This run uses the IHP SG13G2 PDK with a modified .lib file. The gates' delay, capacitance and power values were changed, so the results differ from those of the original IHP SG13G2. The other PDK files (.lef, .gds, wire RC) are unchanged.

`src/rtl/cvp_boot_loader_if.sv`:
```
// Memory-port bundle between the CVP14 core, the boot loader and system memory.
// The loader takes the slave side: core strobes in, memory strobes out.
interface cvp_boot_loader_if;
    logic [15:0] CpuAddr;
    logic        CpuRD;
    logic        CpuWR;
    logic [15:0] CpuDataOut;
    logic [15:0] MemAddr;
    logic        MemRD;
    logic        MemWR;
    logic [15:0] MemDataIn;

    modport master (
        output CpuAddr, CpuRD, CpuWR, CpuDataOut,
        input  MemAddr, MemRD, MemWR, MemDataIn
    );

    modport slave (
        input  CpuAddr, CpuRD, CpuWR, CpuDataOut,
        output MemAddr, MemRD, MemWR, MemDataIn
    );
endinterface

```
`src/rtl/cvp_boot_loader.sv`:
```
// UART (8N1) program loader for CVP14: writes the framed image to memory, holds the core
// in reset until the checksum passes, then muxes the core onto memory. Option: LOADER_RELOAD_EN.
module cvp_boot_loader #(
    parameter int         CLKS_PER_BIT = 16,
    parameter logic [7:0] SYNC_BYTE    = 8'hA5
) (
    input  logic              Clk1,
    input  logic              Reset_n,
    input  logic              RxD,
    cvp_boot_loader_if.slave  bus,
    output logic              CpuReset,
    output logic              Loading,
    output logic              LoadErr
);
    localparam int            CW        = $clog2(CLKS_PER_BIT) + 1;
    localparam logic [CW-1:0] HALF_LAST = CW'(CLKS_PER_BIT / 2 - 1);
    localparam logic [CW-1:0] FULL_LAST = CW'(CLKS_PER_BIT - 1);

    typedef enum logic [1:0] {R_IDLE, R_START, R_DATA, R_STOP} rx_state_t;
    typedef enum logic [3:0] {
        S_IDLE, S_ADDR_H, S_ADDR_L, S_CNT_H, S_CNT_L,
        S_DATA_H, S_DATA_L, S_WRITE, S_CSUM, S_RUN
    } state_t;

    rx_state_t     rx_state_q;
    logic [1:0]    rx_sync_q;
    logic          rx_prev_q;
    logic [CW-1:0] rx_cnt_q;
    logic [2:0]    rx_bit_q;
    logic [7:0]    rx_shift_q;
    logic          rx_vld_q;
    logic [7:0]    rx_byte_q;
    logic          rx_in;

    state_t        state_q;
    logic [15:0]   ptr_q;
    logic [15:0]   remain_q;
    logic [7:0]    data_hi_q;
    logic [7:0]    sum_q;
    logic [15:0]   mem_addr_q;
    logic [15:0]   mem_data_q;
    logic          mem_wr_q;
    logic          cpu_reset_q;
    logic          loading_q;
    logic          load_err_q;
    logic          run;

    assign rx_in = rx_sync_q[1];

    // Receiver: every sample point is at mid-bit, counted from the detected falling edge.
    always_ff @(posedge Clk1) begin
        if (!Reset_n) begin
            rx_state_q <= R_IDLE;
            rx_sync_q  <= 2'b11;
            rx_prev_q  <= 1'b1;
            rx_cnt_q   <= '0;
            rx_bit_q   <= '0;
            rx_shift_q <= '0;
            rx_vld_q   <= 1'b0;
            rx_byte_q  <= '0;
        end else begin
            rx_sync_q <= {rx_sync_q[0], RxD};
            rx_prev_q <= rx_in;
            rx_vld_q  <= 1'b0;
            unique case (rx_state_q)
                R_IDLE: begin
                    rx_cnt_q <= '0;
                    if (rx_prev_q && !rx_in) rx_state_q <= R_START;
                end
                R_START: begin
                    if (rx_cnt_q == HALF_LAST) begin
                        rx_cnt_q   <= '0;
                        rx_bit_q   <= '0;
                        rx_state_q <= rx_in ? R_IDLE : R_DATA;
                    end else begin
                        rx_cnt_q <= rx_cnt_q + CW'(1);
                    end
                end
                R_DATA: begin
                    if (rx_cnt_q == FULL_LAST) begin
                        rx_cnt_q   <= '0;
                        rx_shift_q <= {rx_in, rx_shift_q[7:1]};
                        rx_bit_q   <= rx_bit_q + 3'd1;
                        if (rx_bit_q == 3'd7) rx_state_q <= R_STOP;
                    end else begin
                        rx_cnt_q <= rx_cnt_q + CW'(1);
                    end
                end
                R_STOP: begin
                    if (rx_cnt_q == FULL_LAST) begin
                        rx_cnt_q   <= '0;
                        rx_state_q <= R_IDLE;
                        rx_vld_q   <= rx_in;
                        rx_byte_q  <= rx_shift_q;
                    end else begin
                        rx_cnt_q <= rx_cnt_q + CW'(1);
                    end
                end
                default: rx_state_q <= R_IDLE;
            endcase
        end
    end

    always_ff @(posedge Clk1) begin
        if (!Reset_n) begin
            state_q     <= S_IDLE;
            ptr_q       <= '0;
            remain_q    <= '0;
            data_hi_q   <= '0;
            sum_q       <= '0;
            mem_addr_q  <= '0;
            mem_data_q  <= '0;
            mem_wr_q    <= 1'b0;
            cpu_reset_q <= 1'b1;
            loading_q   <= 1'b0;
            load_err_q  <= 1'b0;
        end else begin
            mem_wr_q    <= 1'b0;
            // Core leaves reset one cycle after RUN is entered.
            cpu_reset_q <= (state_q != S_RUN);
            unique case (state_q)
                S_IDLE: if (rx_vld_q && rx_byte_q == SYNC_BYTE) begin
                    state_q   <= S_ADDR_H;
                    loading_q <= 1'b1;
                    sum_q     <= '0;
                end
                S_ADDR_H: if (rx_vld_q) begin
                    ptr_q[15:8] <= rx_byte_q;
                    sum_q       <= sum_q + rx_byte_q;
                    state_q     <= S_ADDR_L;
                end
                S_ADDR_L: if (rx_vld_q) begin
                    ptr_q[7:0] <= rx_byte_q;
                    sum_q      <= sum_q + rx_byte_q;
                    state_q    <= S_CNT_H;
                end
                S_CNT_H: if (rx_vld_q) begin
                    remain_q[15:8] <= rx_byte_q;
                    sum_q          <= sum_q + rx_byte_q;
                    state_q        <= S_CNT_L;
                end
                S_CNT_L: if (rx_vld_q) begin
                    remain_q[7:0] <= rx_byte_q;
                    sum_q         <= sum_q + rx_byte_q;
                    state_q       <= ({remain_q[15:8], rx_byte_q} == 16'h0000) ? S_CSUM : S_DATA_H;
                end
                S_DATA_H: if (rx_vld_q) begin
                    data_hi_q <= rx_byte_q;
                    sum_q     <= sum_q + rx_byte_q;
                    state_q   <= S_DATA_L;
                end
                S_DATA_L: if (rx_vld_q) begin
                    mem_addr_q <= ptr_q;
                    mem_data_q <= {data_hi_q, rx_byte_q};
                    mem_wr_q   <= 1'b1;
                    sum_q      <= sum_q + rx_byte_q;
                    state_q    <= S_WRITE;
                end
                S_WRITE: begin
                    ptr_q    <= ptr_q + 16'd1;
                    remain_q <= remain_q - 16'd1;
                    state_q  <= (remain_q == 16'd1) ? S_CSUM : S_DATA_H;
                end
                S_CSUM: if (rx_vld_q) begin
                    loading_q <= 1'b0;
                    if (rx_byte_q == sum_q) begin
                        state_q    <= S_RUN;
                        load_err_q <= 1'b0;
                    end else begin
                        state_q    <= S_IDLE;
                        load_err_q <= 1'b1;
                    end
                end
                S_RUN: begin
`ifdef LOADER_RELOAD_EN
                    if (rx_vld_q && rx_byte_q == SYNC_BYTE) begin
                        state_q     <= S_ADDR_H;
                        loading_q   <= 1'b1;
                        sum_q       <= '0;
                        cpu_reset_q <= 1'b1;
                    end
`endif
                end
                default: state_q <= S_IDLE;
            endcase
        end
    end

    assign run           = (state_q == S_RUN);
    assign bus.MemAddr   = run ? bus.CpuAddr    : mem_addr_q;
    assign bus.MemRD     = run ? bus.CpuRD      : 1'b0;
    assign bus.MemWR     = run ? bus.CpuWR      : mem_wr_q;
    assign bus.MemDataIn = run ? bus.CpuDataOut : mem_data_q;
    assign CpuReset      = cpu_reset_q;
    assign Loading       = loading_q;
    assign LoadErr       = load_err_q;
endmodule
```
`src/flat_wrapper.sv`:
```
// flat-port wrapper written by rule: the top's interface ports become plain ports
module cvp_boot_loader_flat 
#(
    parameter int         CLKS_PER_BIT = 16,
    parameter logic [7:0] SYNC_BYTE    = 8'hA5
)
  (Clk1, Reset_n, RxD, CpuReset, Loading, LoadErr, bus_CpuAddr, bus_CpuRD, bus_CpuWR, bus_CpuDataOut, bus_MemAddr, bus_MemRD, bus_MemWR, bus_MemDataIn);
  cvp_boot_loader_if bus_i ();
  input  logic Clk1;
  input  logic Reset_n;
  input  logic RxD;
  output logic CpuReset;
  output logic Loading;
  output logic LoadErr;
  input wire logic [$bits(bus_i.CpuAddr)-1:0] bus_CpuAddr;
  input wire logic [$bits(bus_i.CpuRD)-1:0] bus_CpuRD;
  input wire logic [$bits(bus_i.CpuWR)-1:0] bus_CpuWR;
  input wire logic [$bits(bus_i.CpuDataOut)-1:0] bus_CpuDataOut;
  output wire logic [$bits(bus_i.MemAddr)-1:0] bus_MemAddr;
  output wire logic [$bits(bus_i.MemRD)-1:0] bus_MemRD;
  output wire logic [$bits(bus_i.MemWR)-1:0] bus_MemWR;
  output wire logic [$bits(bus_i.MemDataIn)-1:0] bus_MemDataIn;
  assign bus_i.CpuAddr = bus_CpuAddr;
  assign bus_i.CpuRD = bus_CpuRD;
  assign bus_i.CpuWR = bus_CpuWR;
  assign bus_i.CpuDataOut = bus_CpuDataOut;
  assign bus_MemAddr = bus_i.MemAddr;
  assign bus_MemRD = bus_i.MemRD;
  assign bus_MemWR = bus_i.MemWR;
  assign bus_MemDataIn = bus_i.MemDataIn;
  cvp_boot_loader #(.CLKS_PER_BIT(CLKS_PER_BIT), .SYNC_BYTE(SYNC_BYTE)) u_core (.Clk1(Clk1), .Reset_n(Reset_n), .RxD(RxD), .bus(bus_i), .CpuReset(CpuReset), .Loading(Loading), .LoadErr(LoadErr));
endmodule
```
`config.mk`:
```
export PLATFORM = ihp-sg13g2
export DESIGN_NAME = cvp_boot_loader_flat
export DESIGN_NICKNAME = d
export VERILOG_FILES = /design/src/rtl/cvp_boot_loader_if.sv /design/src/rtl/cvp_boot_loader.sv /design/src/flat_wrapper.sv
export SDC_FILE = /design/constraint.sdc
export NUM_CORES = 1
export LEC_CHECK = 0
export BUFFER_PORTS_ARGS = -buffer_cell sg13g2_buf_2
export CAP_MARGIN = 10
export CELL_PAD_IN_SITES_DETAIL_PLACEMENT = 2
export CELL_PAD_IN_SITES_GLOBAL_PLACEMENT = 2
export CORE_MARGIN = 20
export CORE_UTILIZATION = 42
export CTS_CLUSTER_SIZE = 4
export DETAILED_ROUTE_END_ITERATION = 7
export GPL_TIMING_DRIVEN = 0
export LIB_FILES = /design/modified/sg13g2_stdcell_typ_1p20V_25C.lib
export PLACE_DENSITY = 0.95
export SYNTH_ARGS = -nofsm -noshare
export SYNTH_HDL_FRONTEND = slang
export SYNTH_SLANG_ARGS = --single-unit
export TNS_END_PERCENT = 5
```
`constraint.sdc`:
```
create_clock -name Clk1 -period 3.45 [get_ports Clk1]
set_input_delay 0.69 -clock Clk1 [delete_from_list [all_inputs] [get_ports Clk1]]
set_output_delay 0.69 -clock Clk1 [all_outputs]
set_load 0.03 [all_outputs]
```
`ihp-sg13g2_excerpts/config.mk`:
```
# Excerpt of ihp-sg13g2/config.mk
# The design's config.mk overrides what is set with ?=.
export DONT_USE_CELLS += \
sg13g2_lgcp_1 \
sg13g2_sighold \
sg13g2_slgcp_1 \
sg13g2_dfrbp_2
export IO_PLACER_V ?= Metal2
export IO_PLACER_H ?= Metal3
export MIN_ROUTING_LAYER    ?= Metal2
export MAX_ROUTING_LAYER    ?= Metal5
```
`ihp-sg13g2_excerpts/tech.lef`:
```
# Excerpt of ihp-sg13g2/lef/sg13g2_tech.lef
LAYER Metal1
  TYPE ROUTING ;
  DIRECTION HORIZONTAL ;
  PITCH 0.42 ;
  WIDTH 0.16 ;
END Metal1
LAYER Metal2
  TYPE ROUTING ;
  DIRECTION VERTICAL ;
  PITCH 0.48 ;
  WIDTH 0.20 ;
END Metal2
LAYER Metal3
  TYPE ROUTING ;
  DIRECTION HORIZONTAL ;
  PITCH 0.42 ;
  WIDTH 0.20 ;
END Metal3
LAYER Metal4
  TYPE ROUTING ;
  DIRECTION VERTICAL ;
  PITCH 0.48 ;
  WIDTH 0.20 ;
END Metal4
LAYER Metal5
  TYPE ROUTING ;
  DIRECTION HORIZONTAL ;
  PITCH 0.42 ;
  WIDTH 0.20 ;
END Metal5
# Excerpt of ihp-sg13g2/lef/sg13g2_stdcell.lef
SITE CoreSite
  CLASS CORE ;
  SIZE 0.48 BY 3.78 ;
END CoreSite
```
`ihp-sg13g2_excerpts/setRC.tcl`:
```
# Excerpt of ihp-sg13g2/setRC.tcl
# Resistance in kohm and capacitance in pF, per um of wire. Final timing uses extracted values instead.
set_layer_rc -layer Metal2 -resistance 2.53519E-03 -capacitance 1.69121E-04
set_layer_rc -layer Metal3 -resistance 1.54329E-03 -capacitance 1.82832E-04
set_layer_rc -layer Metal4 -resistance 6.31424E-04 -capacitance 1.66454E-04
set_layer_rc -layer Metal5 -resistance 6.84051E-04 -capacitance 8.57431E-05
set_wire_rc -signal -resistance 2.07259E-03 -capacitance 1.73072E-04
set_wire_rc -clock -resistance 2.48603E-03 -capacitance 1.44812E-04
```
`ihp-sg13g2_excerpts/modified/cells.lib`:
```
/* modified .lib: these are not the original PDK's values */
/* An excerpt, not the whole library; the values are the modified ones that the flow read. It holds,
   for a selection of cell families, the type with the most total area after synthesis (run 1). Some
   cells of the worst setup path after layout (run 1) are included. Some of that path's arcs have
   their delay table, with only the index points near the path's slews and loads. Where several
   tables fit an arc's edges, the slowest sets its delay; tables that set no delay on this path are
   left out. The other tables are samples, cut to their first index points. Everything else is left
   out. */
/* /design/modified/sg13g2_stdcell_typ_1p20V_25C.lib (modified) */
library (sg13g2_stdcell_typ_1p20V_25C) {
  delay_model : table_lookup;
  capacitive_load_unit (1,pf);
  leakage_power_unit : "1pW";
  time_unit : "1ns";
  voltage_unit : "1V";
  nom_voltage : 1.2;
  power_lut_template (POWER_7x7ds1) {
    variable_1 : input_transition_time;
    variable_2 : total_output_net_capacitance;
  }
  lu_table_template (TIMING_DELAY_7x7ds1) {
    variable_1 : input_net_transition;
    variable_2 : total_output_net_capacitance;
  }
  power_lut_template (passive_POWER_7x1ds1) {
    variable_1 : input_transition_time;
  }
  cell (sg13g2_a21oi_1) {
    area : 9.072;
    cell_leakage_power : 174.005;
    pin (Y) {
      direction : "output";
      function : "!((A1*A2)+B1)";
      max_capacitance : 0.3;
      timing () {
        related_pin : "A1";
        timing_sense : negative_unate;
        timing_type : combinational;
        cell_rise (TIMING_DELAY_7x7ds1) {
          index_1 ("0.0186, 0.0966");
          index_2 ("0.001, 0.0234, 0.039");
          values ( \
            "0.0370591, 0.141175, 0.212301", \
            "0.0573918, 0.166818, 0.238279" \
          );
        }
      }
      internal_power () {
        related_pin : "B1";
        rise_power (POWER_7x7ds1) {
          index_1 ("0.0186, 0.0966, 0.174");
          index_2 ("0.001, 0.0234");
          values ( \
            "0.00268983, 0.00322651", \
            "0.00261853, 0.00292801", \
            "0.00280324, 0.0028362" \
          );
        }
      }
    }
    pin (A1) {
      direction : "input";
      capacitance : 0.00316462;
    }
    pin (A2) {
      direction : "input";
      capacitance : 0.00320196;
    }
    pin (B1) {
      direction : "input";
      capacitance : 0.0030222;
    }
  }
  cell (sg13g2_and2_1) {
    area : 9.072;
    cell_leakage_power : 136.234;
    pin (X) {
      direction : "output";
      function : "(A*B)";
      max_capacitance : 0.3;
      timing () {
        related_pin : "A";
        timing_sense : positive_unate;
        timing_type : combinational;
        cell_rise (TIMING_DELAY_7x7ds1) {
          index_1 ("0.0186, 0.0966");
          index_2 ("0.001, 0.0234, 0.039");
          values ( \
            "0.0470712, 0.0959082, 0.126937", \
            "0.0699259, 0.119454, 0.150429" \
          );
        }
      }
    }
    pin (A) {
      direction : "input";
      capacitance : 0.0029748;
    }
    pin (B) {
      direction : "input";
      capacitance : 0.00296726;
    }
  }
  cell (sg13g2_buf_1) {
    area : 7.2576;
    cell_leakage_power : 141.206;
    pin (X) {
      direction : "output";
      function : "A";
      max_capacitance : 0.3;
    }
    pin (A) {
      direction : "input";
      capacitance : 0.00251236;
    }
  }
  cell (sg13g2_buf_2) {
    area : 9.072;
    pin (X) {
      direction : "output";
      function : "A";
      max_capacitance : 0.6;
      timing () {
        related_pin : "A";
        timing_sense : positive_unate;
        timing_type : combinational;
        cell_rise (TIMING_DELAY_7x7ds1) {
          index_1 ("0.174, 0.3294");
          index_2 ("0.001, 0.0468, 0.078");
          values ( \
            "0.0988957, 0.15996, 0.196739", \
            "0.128345, 0.192962, 0.229142" \
          );
        }
      }
    }
    pin (A) {
      direction : "input";
      capacitance : 0.00290738;
    }
  }
  cell (sg13g2_dfrbpq_1) {
    area : 48.9888;
    cell_leakage_power : 382.887;
    pin (Q) {
      direction : "output";
      function : "IQ";
      max_capacitance : 0.3;
      timing () {
        related_pin : "CLK";
        timing_sense : non_unate;
        timing_type : rising_edge;
        cell_fall (TIMING_DELAY_7x7ds1) {
          index_1 ("0.0186, 0.0966");
          index_2 ("0.001, 0.0234");
          values ( \
            "0.197485, 0.267671", \
            "0.245624, 0.315972" \
          );
        }
      }
    }
    pin (CLK) {
      direction : "input";
      capacitance : 0.00276968;
      internal_power () {
        rise_power (passive_POWER_7x1ds1) {
          index_1 ("0.0186, 0.0966");
          values ( \
            "0.00972118, 0.00938124" \
          );
        }
      }
    }
    pin (D) {
      direction : "input";
      capacitance : 0.00141962;
    }
    pin (RESET_B) {
      direction : "input";
      capacitance : 0.00508666;
    }
    ff (IQ,IQN) {
      clear : "RESET_B'";
      clocked_on : "CLK";
      next_state : "D";
    }
  }
  cell (sg13g2_inv_1) {
    area : 5.4432;
    cell_leakage_power : 49.7725;
    pin (Y) {
      direction : "output";
      function : "!(A)";
      max_capacitance : 0.3;
      timing () {
        related_pin : "A";
        timing_sense : negative_unate;
        timing_type : combinational;
        cell_rise (TIMING_DELAY_7x7ds1) {
          index_1 ("0.0966, 0.174");
          index_2 ("0.0234, 0.039, 0.0648");
          values ( \
            "0.160498, 0.217151, 0.307378", \
            "0.202898, 0.266159, 0.360301" \
          );
        }
      }
    }
    pin (A) {
      direction : "input";
      capacitance : 0.00367034;
    }
  }
  cell (sg13g2_mux2_1) {
    area : 18.144;
    cell_leakage_power : 199.535;
    pin (X) {
      direction : "output";
      function : "(!S*A0)+(S*A1)";
      max_capacitance : 0.3;
      timing () {
        related_pin : "S";
        timing_sense : negative_unate;
        timing_type : combinational;
        when : "(A0 * !A1)";
        cell_fall (TIMING_DELAY_7x7ds1) {
          index_1 ("0.174, 0.3294, 0.6408");
          index_2 ("0.001, 0.0234, 0.039");
          values ( \
            "0.146882, 0.196956, 0.224619", \
            "0.170074, 0.22022, 0.247806", \
            "0.203997, 0.254161, 0.281819" \
          );
        }
      }
    }
    pin (A0) {
      direction : "input";
      capacitance : 0.00333666;
    }
    pin (A1) {
      direction : "input";
      capacitance : 0.00346153;
    }
    pin (S) {
      direction : "input";
      capacitance : 0.00606037;
    }
  }
  cell (sg13g2_nand2_1) {
    area : 7.2576;
    cell_leakage_power : 64.184;
    pin (Y) {
      direction : "output";
      function : "!(A*B)";
      max_capacitance : 0.3;
      timing () {
        related_pin : "B";
        timing_sense : negative_unate;
        timing_type : combinational;
        cell_fall (TIMING_DELAY_7x7ds1) {
          index_1 ("0.0186, 0.0966, 0.174, 0.3294");
          index_2 ("0.001, 0.0234, 0.039, 0.0648");
          values ( \
            "0.0245426, 0.0897225, 0.134301, 0.207983", \
            "0.0417861, 0.115542, 0.16067, 0.234533", \
            "0.0517798, 0.137451, 0.184801, 0.259678", \
            "0.0646332, 0.17331, 0.226586, 0.306733" \
          );
        }
      }
    }
    pin (A) {
      direction : "input";
      capacitance : 0.00259734;
    }
    pin (B) {
      direction : "input";
      capacitance : 0.00268031;
    }
  }
  cell (sg13g2_nor2_1) {
    area : 7.2576;
    cell_leakage_power : 75.4604;
    pin (Y) {
      direction : "output";
      function : "!(A+B)";
      max_capacitance : 0.3;
    }
    pin (A) {
      direction : "input";
      capacitance : 0.0031319;
    }
    pin (B) {
      direction : "input";
      capacitance : 0.00300663;
    }
  }
  cell (sg13g2_nor2b_1) {
    area : 9.072;
    pin (Y) {
      direction : "output";
      function : "!(A+!B_N)";
      max_capacitance : 0.3;
      timing () {
        related_pin : "A";
        timing_sense : negative_unate;
        timing_type : combinational;
        cell_rise (TIMING_DELAY_7x7ds1) {
          index_1 ("0.0966, 0.174");
          index_2 ("0.001, 0.0234");
          values ( \
            "0.0436906, 0.15252", \
            "0.0529622, 0.177602" \
          );
        }
      }
    }
    pin (A) {
      direction : "input";
      capacitance : 0.00301118;
    }
    pin (B_N) {
      direction : "input";
      capacitance : 0.00233391;
    }
  }
  cell (sg13g2_o21ai_1) {
    area : 9.072;
    cell_leakage_power : 110.177;
    pin (Y) {
      direction : "output";
      function : "!((A1+A2)*B1)";
      max_capacitance : 0.3;
      timing () {
        related_pin : "A1";
        timing_sense : negative_unate;
        timing_type : combinational;
        cell_rise (TIMING_DELAY_7x7ds1) {
          index_1 ("0.0186, 0.0966, 0.174");
          index_2 ("0.001, 0.0234");
          values ( \
            "0.0621626, 0.207973", \
            "0.0886739, 0.23811", \
            "0.105912, 0.263901" \
          );
        }
      }
      internal_power () {
        related_pin : "B1";
        rise_power (POWER_7x7ds1) {
          index_1 ("0.0186, 0.0966, 0.174");
          index_2 ("0.001, 0.0234");
          values ( \
            "0.00155353, 0.00202463", \
            "0.00141284, 0.00180812", \
            "0.00154886, 0.00167542" \
          );
        }
      }
    }
    pin (A1) {
      direction : "input";
      capacitance : 0.00458531;
    }
    pin (A2) {
      direction : "input";
      capacitance : 0.00454322;
    }
    pin (B1) {
      direction : "input";
      capacitance : 0.0043651;
    }
  }
  cell (sg13g2_or2_1) {
    area : 9.072;
    cell_leakage_power : 167.747;
    pin (X) {
      direction : "output";
      function : "(A+B)";
      max_capacitance : 0.3;
      timing () {
        related_pin : "A";
        timing_sense : positive_unate;
        timing_type : combinational;
        cell_rise (TIMING_DELAY_7x7ds1) {
          index_1 ("0.0186, 0.0966, 0.174");
          index_2 ("0.001, 0.0234, 0.039");
          values ( \
            "0.0501664, 0.108883, 0.147539", \
            "0.0832421, 0.142425, 0.181127", \
            "0.104572, 0.164529, 0.203195" \
          );
        }
      }
    }
    pin (A) {
      direction : "input";
      capacitance : 0.00306125;
    }
    pin (B) {
      direction : "input";
      capacitance : 0.00284843;
    }
  }
  cell (sg13g2_tiehi) {
    area : 7.2576;
    cell_leakage_power : 55.7435;
    pin (L_HI) {
      direction : "output";
      function : "1";
    }
  }
  cell (sg13g2_xnor2_1) {
    area : 14.5152;
    cell_leakage_power : 183.081;
    pin (Y) {
      direction : "output";
      function : "!(A^B)";
      max_capacitance : 0.3;
      timing () {
        related_pin : "A";
        timing_sense : non_unate;
        timing_type : combinational;
        cell_rise (TIMING_DELAY_7x7ds1) {
          index_1 ("0.0186, 0.0966, 0.174");
          index_2 ("0.001, 0.0234");
          values ( \
            "0.0446048, 0.15286", \
            "0.067189, 0.179238", \
            "0.0812187, 0.202021" \
          );
        }
      }
    }
    pin (A) {
      direction : "input";
      capacitance : 0.00612775;
    }
    pin (B) {
      direction : "input";
      capacitance : 0.00554626;
    }
  }
}
```
Results with the modified .lib:
# The excerpt's cells in the synthesized netlist (run 1)
[synth_cells_by_type]
columns = ["cell", "n", "total_area_um2"]
rows = [
  ["dfrbpq_1", 118, 5780.7],
  ["a21oi_1", 99, 898.1],
  ["o21ai_1", 96, 870.9],
  ["nand2_1", 115, 834.6],
  ["mux2_1", 40, 725.8],
  ["nor2_1", 69, 500.8],
  ["buf_1", 54, 391.9],
  ["and2_1", 15, 136.1],
  ["buf_2", 15, 136.1],
  ["inv_1", 22, 119.8],
  ["xnor2_1", 6, 87.1],
  ["or2_1", 9, 81.6],
  ["nor2b_1", 8, 72.6],
  ["tiehi", 1, 7.3],
  ["types not in the excerpt (19)", 164, 1839.2],
  ["all cells", 831, 12482.4],
]

# Worst setup path after layout (run 1), arc by arc
# With extracted wires. A load is pins plus wire; the timer also models wire resistance, so a delay can differ from the table's value at that load.
[layout_launch]
path_type = "register to output"
launch_clock_arrival_ns = 0.3161
[layout_path_arcs]
columns = ["cell", "arc", "edges", "input_wire_delay_ns", "in_slew_ns", "output_load_pF", "cell_delay_ns", "t_out_ns"]
rows = [
  ["dfrbpq_1", "CLK -> Q", "rise -> fall", 0.0000, 0.0215, 0.0201, 0.2589, 0.5750],
  ["buf_2", "A -> X", "fall -> fall", 0.0007, 0.0890, 0.0285, 0.1099, 0.6856],
  ["buf_1", "A -> X", "fall -> fall", 0.0010, 0.0477, 0.0399, 0.1320, 0.8186],
  ["inv_1", "A -> Y", "fall -> rise", 0.0006, 0.1079, 0.0268, 0.1790, 0.9982],
  ["nand2_1", "B -> Y", "rise -> fall", 0.0005, 0.1544, 0.0345, 0.1645, 1.1632],
  ["nor2b_1", "A -> Y", "fall -> rise", 0.0012, 0.1520, 0.0105, 0.1010, 1.2655],
  ["buf_1", "A -> X", "rise -> rise", 0.0002, 0.0898, 0.0623, 0.2130, 1.4787],
  ["buf_2", "A -> X", "rise -> rise", 0.0012, 0.2167, 0.0272, 0.1422, 1.6221],
  ["buf_1", "A -> X", "rise -> rise", 0.0005, 0.0586, 0.0813, 0.2443, 1.8669],
  ["mux2_1", "S -> X", "rise -> fall", 0.0048, 0.2809, 0.0075, 0.1774, 2.0491],
  ["buf_2", "A -> X", "fall -> fall", 0.0001, 0.0356, 0.0361, 0.0971, 2.1463],
]
[layout_capture]
arrival_time_ns = 2.1470
required_time_ns = 2.7600
slack_ns = 0.6130

Results with the modified .lib:
==> impl_results.md, run 1 <==
* Status: complete, but fails checks
* Failing checks: max-fanout violations
* CTS clk-pin slew, worst paths at 20 ps
* Max Cap Violations at 0
* Crit path kind: flop to primary output
* Hold Vio Cnt, Final at 0
* Worst-Margin Slew at around 330 ps
* Power Total at 3848 uW
* CTS root buffer: buf_8
* Worst Path Max Fanout at 8
* YS warnings at 1
* DIE AREA at ~45000 sq um
* Hold Buf Count CTS at 0
* Yosys top cell area share at 0.4631
* Worst IR Drop VDD at 5859 uV
* Fmax at 352.5 MHz
* Post-route ant nets at 0
* Tot GR Track Use at 0.1415
* Max-slew violation count at 0
* Post-CTS setup buffer count at 0
* Num CTS Buffers at 49
* First-pass GRT wire length at around 70 mm
* Port Buffers at approximately 70
* DRT iter0 DRCs at about 720
* Wire per inst at about 42 um
* Detailed Routing Iterations Pass 1 at 5
* Largest cells by area after synthesis: dfrbpq_1, a21oi_1, o21ai_1
* Critical path arrival at around 2200 ps
* Max-fanout violation count at 1
* Syn Inst Count at between 800 and 900
* Max clock buf depth at 3
* Min Hold Slack at slightly above 300 ps
* Worst-Skew Late Latency at between 300 and 400 ps
* FP Rows at between 40 and 50
* Worst Hold Class: flop to flop
* Setup crit end kind: primary output
* Fin util at 0.5596
* Core area at 28580 sq um
* Share of cells above drive strength 1 at 0.1364
* Avg Cell Area, Syn at 15.02 sq um
* Part of the power in the clock network at 0.544
* CP Launch Type: flop
* Rel. slew slack at 0.8685
* Slowest stage delay, CP at around 260 ps
* Remaining DRCs at 0
* Lkg Pwr at roughly 0.85 uW
* Die H at about 210 um
* Yosys cell types at 33
* Gate power share at 0.031
* Tap cells at 0
* Pint at 3095 uW
* Top Ports at 74
* Syn-to-layout area delta at 28.12%
* Final instance area at between 15000 and 20000 sq um
* Final net count at between 1000 and 1500
* Clk sink count at approximately 120
* Via Count at between 8000 and 9000
* Aggregate global routing overflow at 0
* Ys flop type: dfrbpq_1
* Top cells by count, synth: dfrbpq_1, nand2_1, a21oi_1
* CTS tree: built
* Cell with the most instances after synthesis: dfrbpq_1
* Net switching power at 752.6 uW
* WL final at ~48 mm
* Final min period at about 2800 ps
* Final setup vio count at 0
* Initial antenna violation count at 0
* Number of synthesized register bits at about 120
* Cell taking the most area after synthesis: dfrbpq_1
* Sw Ratio at 0.1956
* Fin Clk Skew at around 13 ps
* TNS Setup at 0 ps
* Die width at roughly 210 um
* Sequential share of the synthesized area at 0.4631
* DP HPWL at ~28 mm
* Crit-path cells: buf_2 > buf_1 > inv_1 > nand2_1 > nor2b_1 > buf_1 > buf_2 > buf_1 > mux2_1 > buf_2
* Vias in the first global route at between 8000 and 9000
* # fillers at between 1500 and 2000
* Final period utilization at 0.8223
* Placed Area at approximately 14000 sq um
* Largest net degree at the start of global routing at 17
* Critical Path RT at between 2000 and 3000 ps
* H-tree depth at 5
* Antenna diodes at 0
* Routability Congestion at 0.5387
* PD cells at around 240 nW/um^2
* RSZ-0062 raised after global routing: no
* Mapped cell area at 12480 sq um
* Register share of total power at 0.425
* Starting Density at 0.4368
* Vias per cell at between 7 and 8
* Post-CTS sizing at 0
* Slowest CP cell: dfrbpq_1
-- cell families (layout without fill, tap and decap cells) --
logic type,after synthesis,in the layout,synth area share
buffers and inverters,95,283,0.05727
AOI/OAI and AO/OA,235,235,0.1828
DFF,118,118,0.4631
muxes,40,40,0.05814
and+or+nand+nor,332,332,0.2265
xor gates and xnor gates,10,10,0.01163
other,1,118,0.0005814
-- metrics by stage --
| stage | std cells | worst slack [ps] |
|---|---|---|
| 3_3_place_gp | 1020 | 1550 |
| 2_1_floorplan | 948 | 1783 |
| 3_5_place_dp | 1077 | 1202 |
| 5_1_grt | 1136 | 450.1 |
| 4_1_cts | 1136 | 591.2 |
| 6_report | 1136 | 613.0 |
-- power by group through the flow --
| stage | Sequential [uW] | Clock [uW] | Combinational, uW |
|---|---|---|---|
| 2_1_floorplan | 1650 | 0 | 56.4 |
| 3_3_place_gp | 1650 | 0 | 88.3 |
| 3_5_place_dp | 1650 | 0 | 98.0 |
| 4_1_cts | 1640 | 2090 | 106 |
| 5_1_grt | 1640 | 2170 | 127 |
| 6_report | 1640 | 2090 | 118 |
-- per-layer routing --
layer / up-vias / GRT usage / wire length, um
Metal1: 3474 / - / -
Metal2: 4130 / 0.3721 / 24600
Metal3: 442 / 0.2032 / 19890
Metal4: 2 / 0.01132 / 3434
Metal5: - / 0 / 18
-- layout make-up --
type / count / area [sq um] / share of cell area
Multi-Input combinational cell: 617 / 5980 / 0.3739
Buffer: 73 / 595.1 / 0.03721
Inverter: 22 / 119.8 / 0.007487
Clock buffer: 59 / 1595 / 0.09972
Sequential cell: 118 / 5781 / 0.3614
Tie cell: 118 / 856.4 / 0.05355
Timing Repair Buffer: 129 / 1067 / 0.06670
-- state kept, by name, summed over array words and instances, names as in the netlist --
register,flops
u_core.CpuReset,1
u_core.LoadErr,1
u_core.Loading,1
u_core.data_hi_q,8
u_core.mem_addr_q,16
u_core.mem_data_q,16
u_core.mem_wr_q,1
u_core.ptr_q,16
u_core.remain_q,16
u_core.rx_bit_q,3
u_core.rx_byte_q,8
u_core.rx_cnt_q,5
u_core.rx_prev_q,1
u_core.rx_shift_q,8
u_core.rx_state_q,2
u_core.rx_sync_q,2
u_core.rx_vld_q,1
u_core.state_q,4
u_core.sum_q,8
-- path summary, 6_finish.rpt --
check	startpoint	endpoint	slack (ps)	cells past startpoint
hold reg to reg	u_core.rx_sync_q[0]	u_core.rx_sync_q[1]	310	1
setup reg to reg	u_core.rx_vld_q	u_core.mem_data_q[12]	1540	9
hold / removal	u_core.rx_sync_q[0]	u_core.rx_sync_q[1]	310	1
setup / recovery	u_core.state_q[1]	bus_MemAddr[5]	610	10
-- layout by cell type, fill, tap and decap left out, drive strengths merged, types with 29 or more instances in the layout --
cell type / count
buf: 261
dfrbpq: 118
tiehi: 118
nand2: 115
a21oi: 99
o21ai: 96
nor2: 69
mux2: 40
nor3: 29
-- worst max-delay path, delay by kind of cell (launching register included) --
kind          cells  cell delay, ps
flops             1             260
mux               1             180
buf+inv           7            1110
simple gates      2             260
Note: power is estimated with default switching activity, not from simulation.
==> run 2: changes to the inputs <==
--- a/config.mk
+++ b/config.mk
@@ -10,12 +10,12 @@
 export CELL_PAD_IN_SITES_DETAIL_PLACEMENT = 2
 export CELL_PAD_IN_SITES_GLOBAL_PLACEMENT = 2
 export CORE_MARGIN = 20
-export CORE_UTILIZATION = 42
+export CORE_UTILIZATION = 35
 export CTS_CLUSTER_SIZE = 4
 export DETAILED_ROUTE_END_ITERATION = 7
 export GPL_TIMING_DRIVEN = 0
 export LIB_FILES = /design/modified/sg13g2_stdcell_typ_1p20V_25C.lib
-export PLACE_DENSITY = 0.95
+export PLACE_DENSITY = 0.85
 export SYNTH_ARGS = -nofsm -noshare
 export SYNTH_HDL_FRONTEND = slang
 export SYNTH_SLANG_ARGS = --single-unit
==> constraint.sdc (replaced) <==
create_clock -name Clk1 -period 2.6 [get_ports Clk1]
set_input_delay 0.52 -clock Clk1 [delete_from_list [all_inputs] [get_ports Clk1]]
set_output_delay 0.52 -clock Clk1 [all_outputs]
set_load 0.03 [all_outputs]
Results with the modified .lib:
==> impl_results.md, run 2 (same netlist as run 1, synthesis figures left out) <==
* Status: complete, but fails checks
* Failing checks: max-fanout violations
* RR Endpoint: u_core.remain_q[9]
* Max-fanout violation count at 1 (unchanged)
* H-tree depth at 5 (unchanged)
* Final setup vio count at 0 (unchanged)
* Num CTS Buffers at 49 (unchanged)
* Tap cells at 0 (unchanged)
* Critical path arrival at 1850 ps (-300 ps)
* PD cells at 315.3 nW/um^2 (+31%)
* Wire per inst at 32.67 um (-23%)
* Worst-Skew Late Latency at 330 ps (about the same)
* Aggregate global routing overflow at 0 (unchanged)
* Post-CTS setup buffer count at 0 (unchanged)
* DP HPWL at 25.58 mm (-7.4%)
* Setup crit end kind: primary output
* TNS Setup at 0 ps (unchanged)
* Post-Place Setup Slack at 574.8 ps (-627.6 ps)
* DRT iter0 DRCs at 367 (-49%)
* Routed wl Metal3 at 15.67 mm (-21%)
* Worst hold stages at 1 (unchanged)
* DIE AREA at 52370 sq um (+16%)
* Share of cells above drive strength 1 at 0.1364 (unchanged)
* Core area at 34940 sq um (+22%)
* Antenna diodes at 0 (unchanged)
* Max clock buf depth at 3 (unchanged)
* Crit-path cells: buf_2 > buf_1 > inv_1 > nand2_1 > nor2b_1 > buf_1 > buf_2 > buf_1 > mux2_1 > buf_2
* Rel. slew slack at 0.8705 (+0.001984)
* Min Hold Slack at 298.1 ps (-8.948 ps)
* R2R Path Start: u_core.state_q[0]
* Hold Path End: u_core.rx_sync_q[1]
* First-pass GRT wire length at 55.92 mm (-20%)
* Initial antenna violation count at 0 (unchanged)
* CP Launch Type: flop
* Die H at 228.9 um (+7.7%)
* CTS clk-pin slew, worst paths at 20 ps (about the same)
* Fmax at between 400 and 500 MHz
* Worst Hold Class: flop to flop
* Final period utilization at 0.9112
* Reg2reg path depth at 11 (+2)
* Hold Path Origin: u_core.rx_sync_q[0]
* Final net count at 1165 (unchanged)
* # fillers at 2333 (+33%)
* RSZ-0062 raised after global routing: no
* Hold Vio Cnt, Final at 0 (unchanged)
* Clk sink count at 118 (unchanged)
* CTS root buffer: buf_8
* Port Buffers at 72 (unchanged)
* DR WL Metal4 at 1.681 mm (-51%)
* Tot GR Track Use at 0.09443 (-0.04706)
* WL final at 37.11 mm (-23%)
* Area taken by multi-input logic gates at 5980 sq um (unchanged)
* FF-to-FF setup slack at 920 ps (-620 ps)
* Hold Buf Count CTS at 0 (unchanged)
* Max-slew violation count at 0 (unchanged)
* Critical Path RT at 2080 ps (-680 ps)
* Remaining DRCs at 0 (unchanged)
* Largest net degree at the start of global routing at 17 (unchanged)
* Routability Congestion at 0.4602 (-15%)
* Top Ports at 74 (unchanged)
* Detailed Routing Iterations Pass 1 at 4 (-1)
* CTS tree: built
* Fin Clk Skew at 29.77 ps (+16.98 ps)
* Post-route ant nets at 0 (unchanged)
* Via Count at 6958 (-14%)
* Metal2 wire length at 19.76 mm (-20%)
* Crit path kind: flop to primary output
* Syn-to-layout area delta at 28.12% (unchanged)
* Starting Density at 0.3573 (-0.07950)
* Final min period at 2369 ps
* Worst-Margin Slew at 324.6 ps (-4.973 ps)
* Worst IR Drop VDD at 12800 uV (+120%)
* Die width at 228.9 um (+7.7%)
* FF+latch area at 5781 sq um (unchanged)
* Worst Path Max Fanout at 8 (unchanged)
* Final worst slack at 231.0 ps (-382.0 ps)
* FP Rows at 49 (+11%)
* Max layer used: Metal4
* Max Cap Violations at 0 (unchanged)
* Vias in the first global route at 7424 (-8.2%)
* Slowest CP cell: buf_1
* Most frequent cells in the layout: dfrbpq_1, tiehi, nand2_1
* Lkg Pwr at 1.212 uW (+42%)
* Slowest stage delay, CP at 220 ps (-40 ps)
* Post-CTS sizing at 0 (unchanged)
* Vias per cell at 6.125 (-14%)
==> run 2: cell counts in the layout (fill, tap and decap cells not counted) <==
Identical to the previous run, type by type.
==> run 2: stage by stage <==
step	instances	area (sq um)	total power (uW)	util
finish	1136	15990	5042	0.4578
global route	1136	15990	5178	0.4578
CTS	1136	15990	5042	0.4578
detailed placement	1077	14400	2317	0.4121
global placement	1020	13990	2305	0.4003
floorplan	948	13330	2261	-
==> run 2: worst max-delay path by stage <==
stage	to	slack, ps	cells past startpoint	start
after detailed placement	bus_MemAddr[4]	570	10	u_core.state_q[1]
after floorplan	bus_MemAddr[0]	1100	7	u_core.state_q[1]
final	bus_MemDataIn[9]	230	10	u_core.state_q[1]
after global placement	bus_MemAddr[4]	850	7	u_core.state_q[3]
after global routing	bus_MemAddr[1]	30	10	u_core.state_q[1]
after CTS	bus_MemAddr[4]	210	10	u_core.state_q[1]
==> run 2: cell type report <==
class	count	area share
multi-input cells	617	0.3739
flip-flops and latches	118	0.3614
clock buffers	59	0.09972
repair buffers	129	0.06670
tie cells	118	0.05355
plain buffers	73	0.03721
inverters	22	0.007487
==> run 2: per-layer routing <==
layer	up-vias	track usage
Metal4	0	0.001938
Metal2	3326	0.2492
Metal3	154	0.1388
Metal1	3478	-
Metal5	-	0
==> run 2: where the power goes <==
group / total [uW] / switching (uW) / internal (uW)
Combinational: 138 / 95.7 / 42.3
Sequential: 2170 / 3.52 / 2170
Clock: 2730 / 836 / 1890
==> run 2: critical path, delay by kind of cell, from the launching register on <==
family	cells	cell delay, ps
mux	1	170
flops	1	210
buf+inv	7	960
simple gates	2	170
==> run 3: changes to the inputs <==
--- a/config.mk
+++ b/config.mk
@@ -10,12 +10,13 @@
 export CELL_PAD_IN_SITES_DETAIL_PLACEMENT = 2
 export CELL_PAD_IN_SITES_GLOBAL_PLACEMENT = 2
 export CORE_MARGIN = 20
-export CORE_UTILIZATION = 35
+export CORE_UTILIZATION = 39
 export CTS_CLUSTER_SIZE = 4
 export DETAILED_ROUTE_END_ITERATION = 7
 export GPL_TIMING_DRIVEN = 0
 export LIB_FILES = /design/modified/sg13g2_stdcell_typ_1p20V_25C.lib
-export PLACE_DENSITY = 0.85
+export PLACE_DENSITY = 0.89
+export REMOVE_ABC_BUFFERS = 1
 export SYNTH_ARGS = -nofsm -noshare
 export SYNTH_HDL_FRONTEND = slang
 export SYNTH_SLANG_ARGS = --single-unit
==> constraint.sdc (replaced) <==
create_clock -name Clk1 -period 2.5 [get_ports Clk1]
set_input_delay 0.5 -clock Clk1 [delete_from_list [all_inputs] [get_ports Clk1]]
set_output_delay 0.5 -clock Clk1 [all_outputs]
set_load 0.03 [all_outputs]
Results with the modified .lib:
==> impl_results.md, run 3 (same netlist as run 1, synthesis figures left out) <==
* Detailed Routing Iterations Pass 1 at 4 (unchanged)
* FF+latch area at 5781 sq um (unchanged)
* Top Ports at 74 (unchanged)
* Hold Buf Count CTS at 0 (unchanged)
* Power Total at 5211 uW (+3.3%)
* Most frequent cells in the layout: dfrbpq_1, tiehi, nand2_1
* RSZ-0062 raised after global routing: no
* PD cells at 332.8 nW/um^2 (+5.6%)
* Sw Ratio at 0.1811 (-0.004371)
* Critical Path RT at 2000 ps (-80 ps)
* Core area at 31050 sq um (-11%)
* Min Hold Slack at 305.1 ps (+7.036 ps)
* DIE AREA at 47920 sq um (-8.5%)
* Final min period at approximately 2400 ps
* Final setup vio count at 0 (unchanged)
* Worst hold stages at 1 (unchanged)
* Share of cells above drive strength 1 at 0.1294 (-0.007000)
* WL final at 37.51 mm (+1.1%)
* Clk sink count at 118 (unchanged)
* Routability Congestion at 0.5157 (+12%)
* Setup crit end kind: primary output
* Gate power share at 0.027 (about the same)
* Critical path arrival at 1890 ps (+40 ps)
* Max Cap Violations at 0 (unchanged)
* Part of the power in the clock network at 0.540 (-0.002)
* Failing checks: max-fanout violations
* Worst-Margin Slew at 575.9 ps (+251.3 ps)
* Tap cells at 0 (unchanged)
* Starting Density at 0.4021 (+0.04478)
* First-pass GRT wire length at 56.58 mm (+1.2%)
* Max-slew violation count at 0 (unchanged)
* Syn-to-layout area delta at 25.42%
* Lkg Pwr at 0.9981 uW (-18%)
* Max clock buf depth at 3 (unchanged)
* Die width at 218.9 um (-4.3%)
* Status: complete, but fails checks
* Worst Hold Class: flop to flop
* Register share of total power at 0.434 (+0.003)
* Initial antenna violation count at 0 (unchanged)
* Hold Vio Cnt, Final at 0 (unchanged)
* Post-CTS setup buffer count at 0 (unchanged)
* Final net count at 1126 (-3.3%)
* Worst Path Max Fanout at 8 (unchanged)
* Num CTS Buffers at 49 (unchanged)
* Post-route ant nets at 0 (unchanged)
* Via Count at 7136 (+2.6%)
* FF-to-FF setup slack at 400 ps (-520 ps)
* Worst IR Drop VDD at 7075 uV (-45%)
* Net switching power at 943.5 uW (+0.91%)
* Rel. slew slack at 0.7703 (-0.1002)
* CTS root buffer: buf_8
* Fin Clk Skew at 21.19 ps (-8.583 ps)
* Aggregate global routing overflow at 0 (unchanged)
* # fillers at 2028 (-13%)
* H-tree depth at 5 (unchanged)
* Vias per cell at 6.505 (+6.2%)
* Largest net degree at the start of global routing at 17 (unchanged)
* Tot GR Track Use at 0.1040 (+0.009597)
* FP Rows at 46 (-6.1%)
* Post-CTS sizing at 4 (+4)
* Final period utilization at 0.9569
* Fmax at 418.0 MHz
* Die H at 218.9 um (-4.3%)
* Remaining DRCs at 0 (unchanged)
* Port Buffers at 73 (+1.4%)
* Antenna diodes at 0 (unchanged)
* Worst-Skew Late Latency at 330 ps (about the same)
* CP Launch Type: flop
* Fin util at 0.5043 (+0.04651)
* Wire per inst at 34.20 um (+4.7%)
* Area taken by multi-input logic gates at 5980 sq um (unchanged)
* Max-fanout violation count at 1 (unchanged)
* Crit path kind: flop to primary output
* Vias in the first global route at 7425 (+0.013%)
* DP HPWL at 24.31 mm (-5.0%)
* CTS tree: built
* Pint at 4266 uW (+3.9%)
* CTS clk-pin slew, worst paths at 20 ps (about the same)
* DRT iter0 DRCs at 434 (+18%)
* Reg2reg path depth at 12 (+1)
run 3: cell types whose count changed in the layout (fill, tap and decap cells not counted), sizes merged:
cell | before | now
buf | 261 | 222
run 3: metrics by stage:
| stage | setup TNS (ps) | instance area, sq um | cells | worst slack, ps |
|---|---|---|---|---|
| 6_report | 0 | 15660 | 1097 | 107.7 |
| 5_1_grt | 0 | 15660 | 1097 | 0.5833 |
| 4_1_cts | 0 | 15650 | 1097 | 16.90 |
| 3_5_place_dp | 0 | 14050 | 1038 | 331.8 |
| 3_3_place_gp | -76480 | 13400 | 948 | -685.1 |
| 2_1_floorplan | 0 | 12740 | 875 | 124.8 |
run 3: layout make-up:
| type | instances | area share |
|---|---|---|
| Multi-Input combinational cell | 617 | 0.3820 |
| Sequential cell | 118 | 0.3692 |
| Timing Repair Buffer | 163 | 0.08448 |
| Clock buffer | 59 | 0.1019 |
| Tie cell | 118 | 0.05470 |
| Inverter | 22 | 0.007765 |
run 3: power by group through the flow:
| stage | sequential (uW) | clock (uW) | combinational (uW) |
|---|---|---|---|
| 3_5_place_dp | 2270 | 0 | 126 |
| 2_1_floorplan | 2280 | 0 | 64.5 |
| 3_3_place_gp | 2280 | 0 | 106 |
| 6_report | 2260 | 2810 | 138 |
| 4_1_cts | 2260 | 2830 | 129 |
| 5_1_grt | 2260 | 2940 | 152 |
run 3: final timing paths:
kind | startpoint | to
worst max register to register | u_core.state_q[0] | u_core.mem_addr_q[14]
worst min-delay path | u_core.rx_sync_q[0] | u_core.rx_sync_q[1]
worst max-delay path | u_core.state_q[3] | bus_MemAddr[0]
worst min register to register | u_core.rx_sync_q[0] | u_core.rx_sync_q[1]
run 3: critical path: stages, from the launching register on:
cell	delay [ps]
dfrbpq_1	230
buf_1	190
inv_2	120
nor2_1	120
nor2b_1	140
buf_1	180
buf_1	180
buf_2	180
mux2_1	150
buf_2	100
run 3: per-layer routing:
| layer | share of wire | track usage | up-vias | wire (um) |
|---|---|---|---|---|
| Metal2 | 0.57 | 0.2842 | 3491 | 21240 |
| Metal4 | 0.044 | 0.005617 | 2 | 1643 |
| Metal3 | 0.39 | 0.1432 | 242 | 14630 |
| Metal5 | 0.000053 | 0 | - | 2 |
| Metal1 | - | - | 3401 | - |
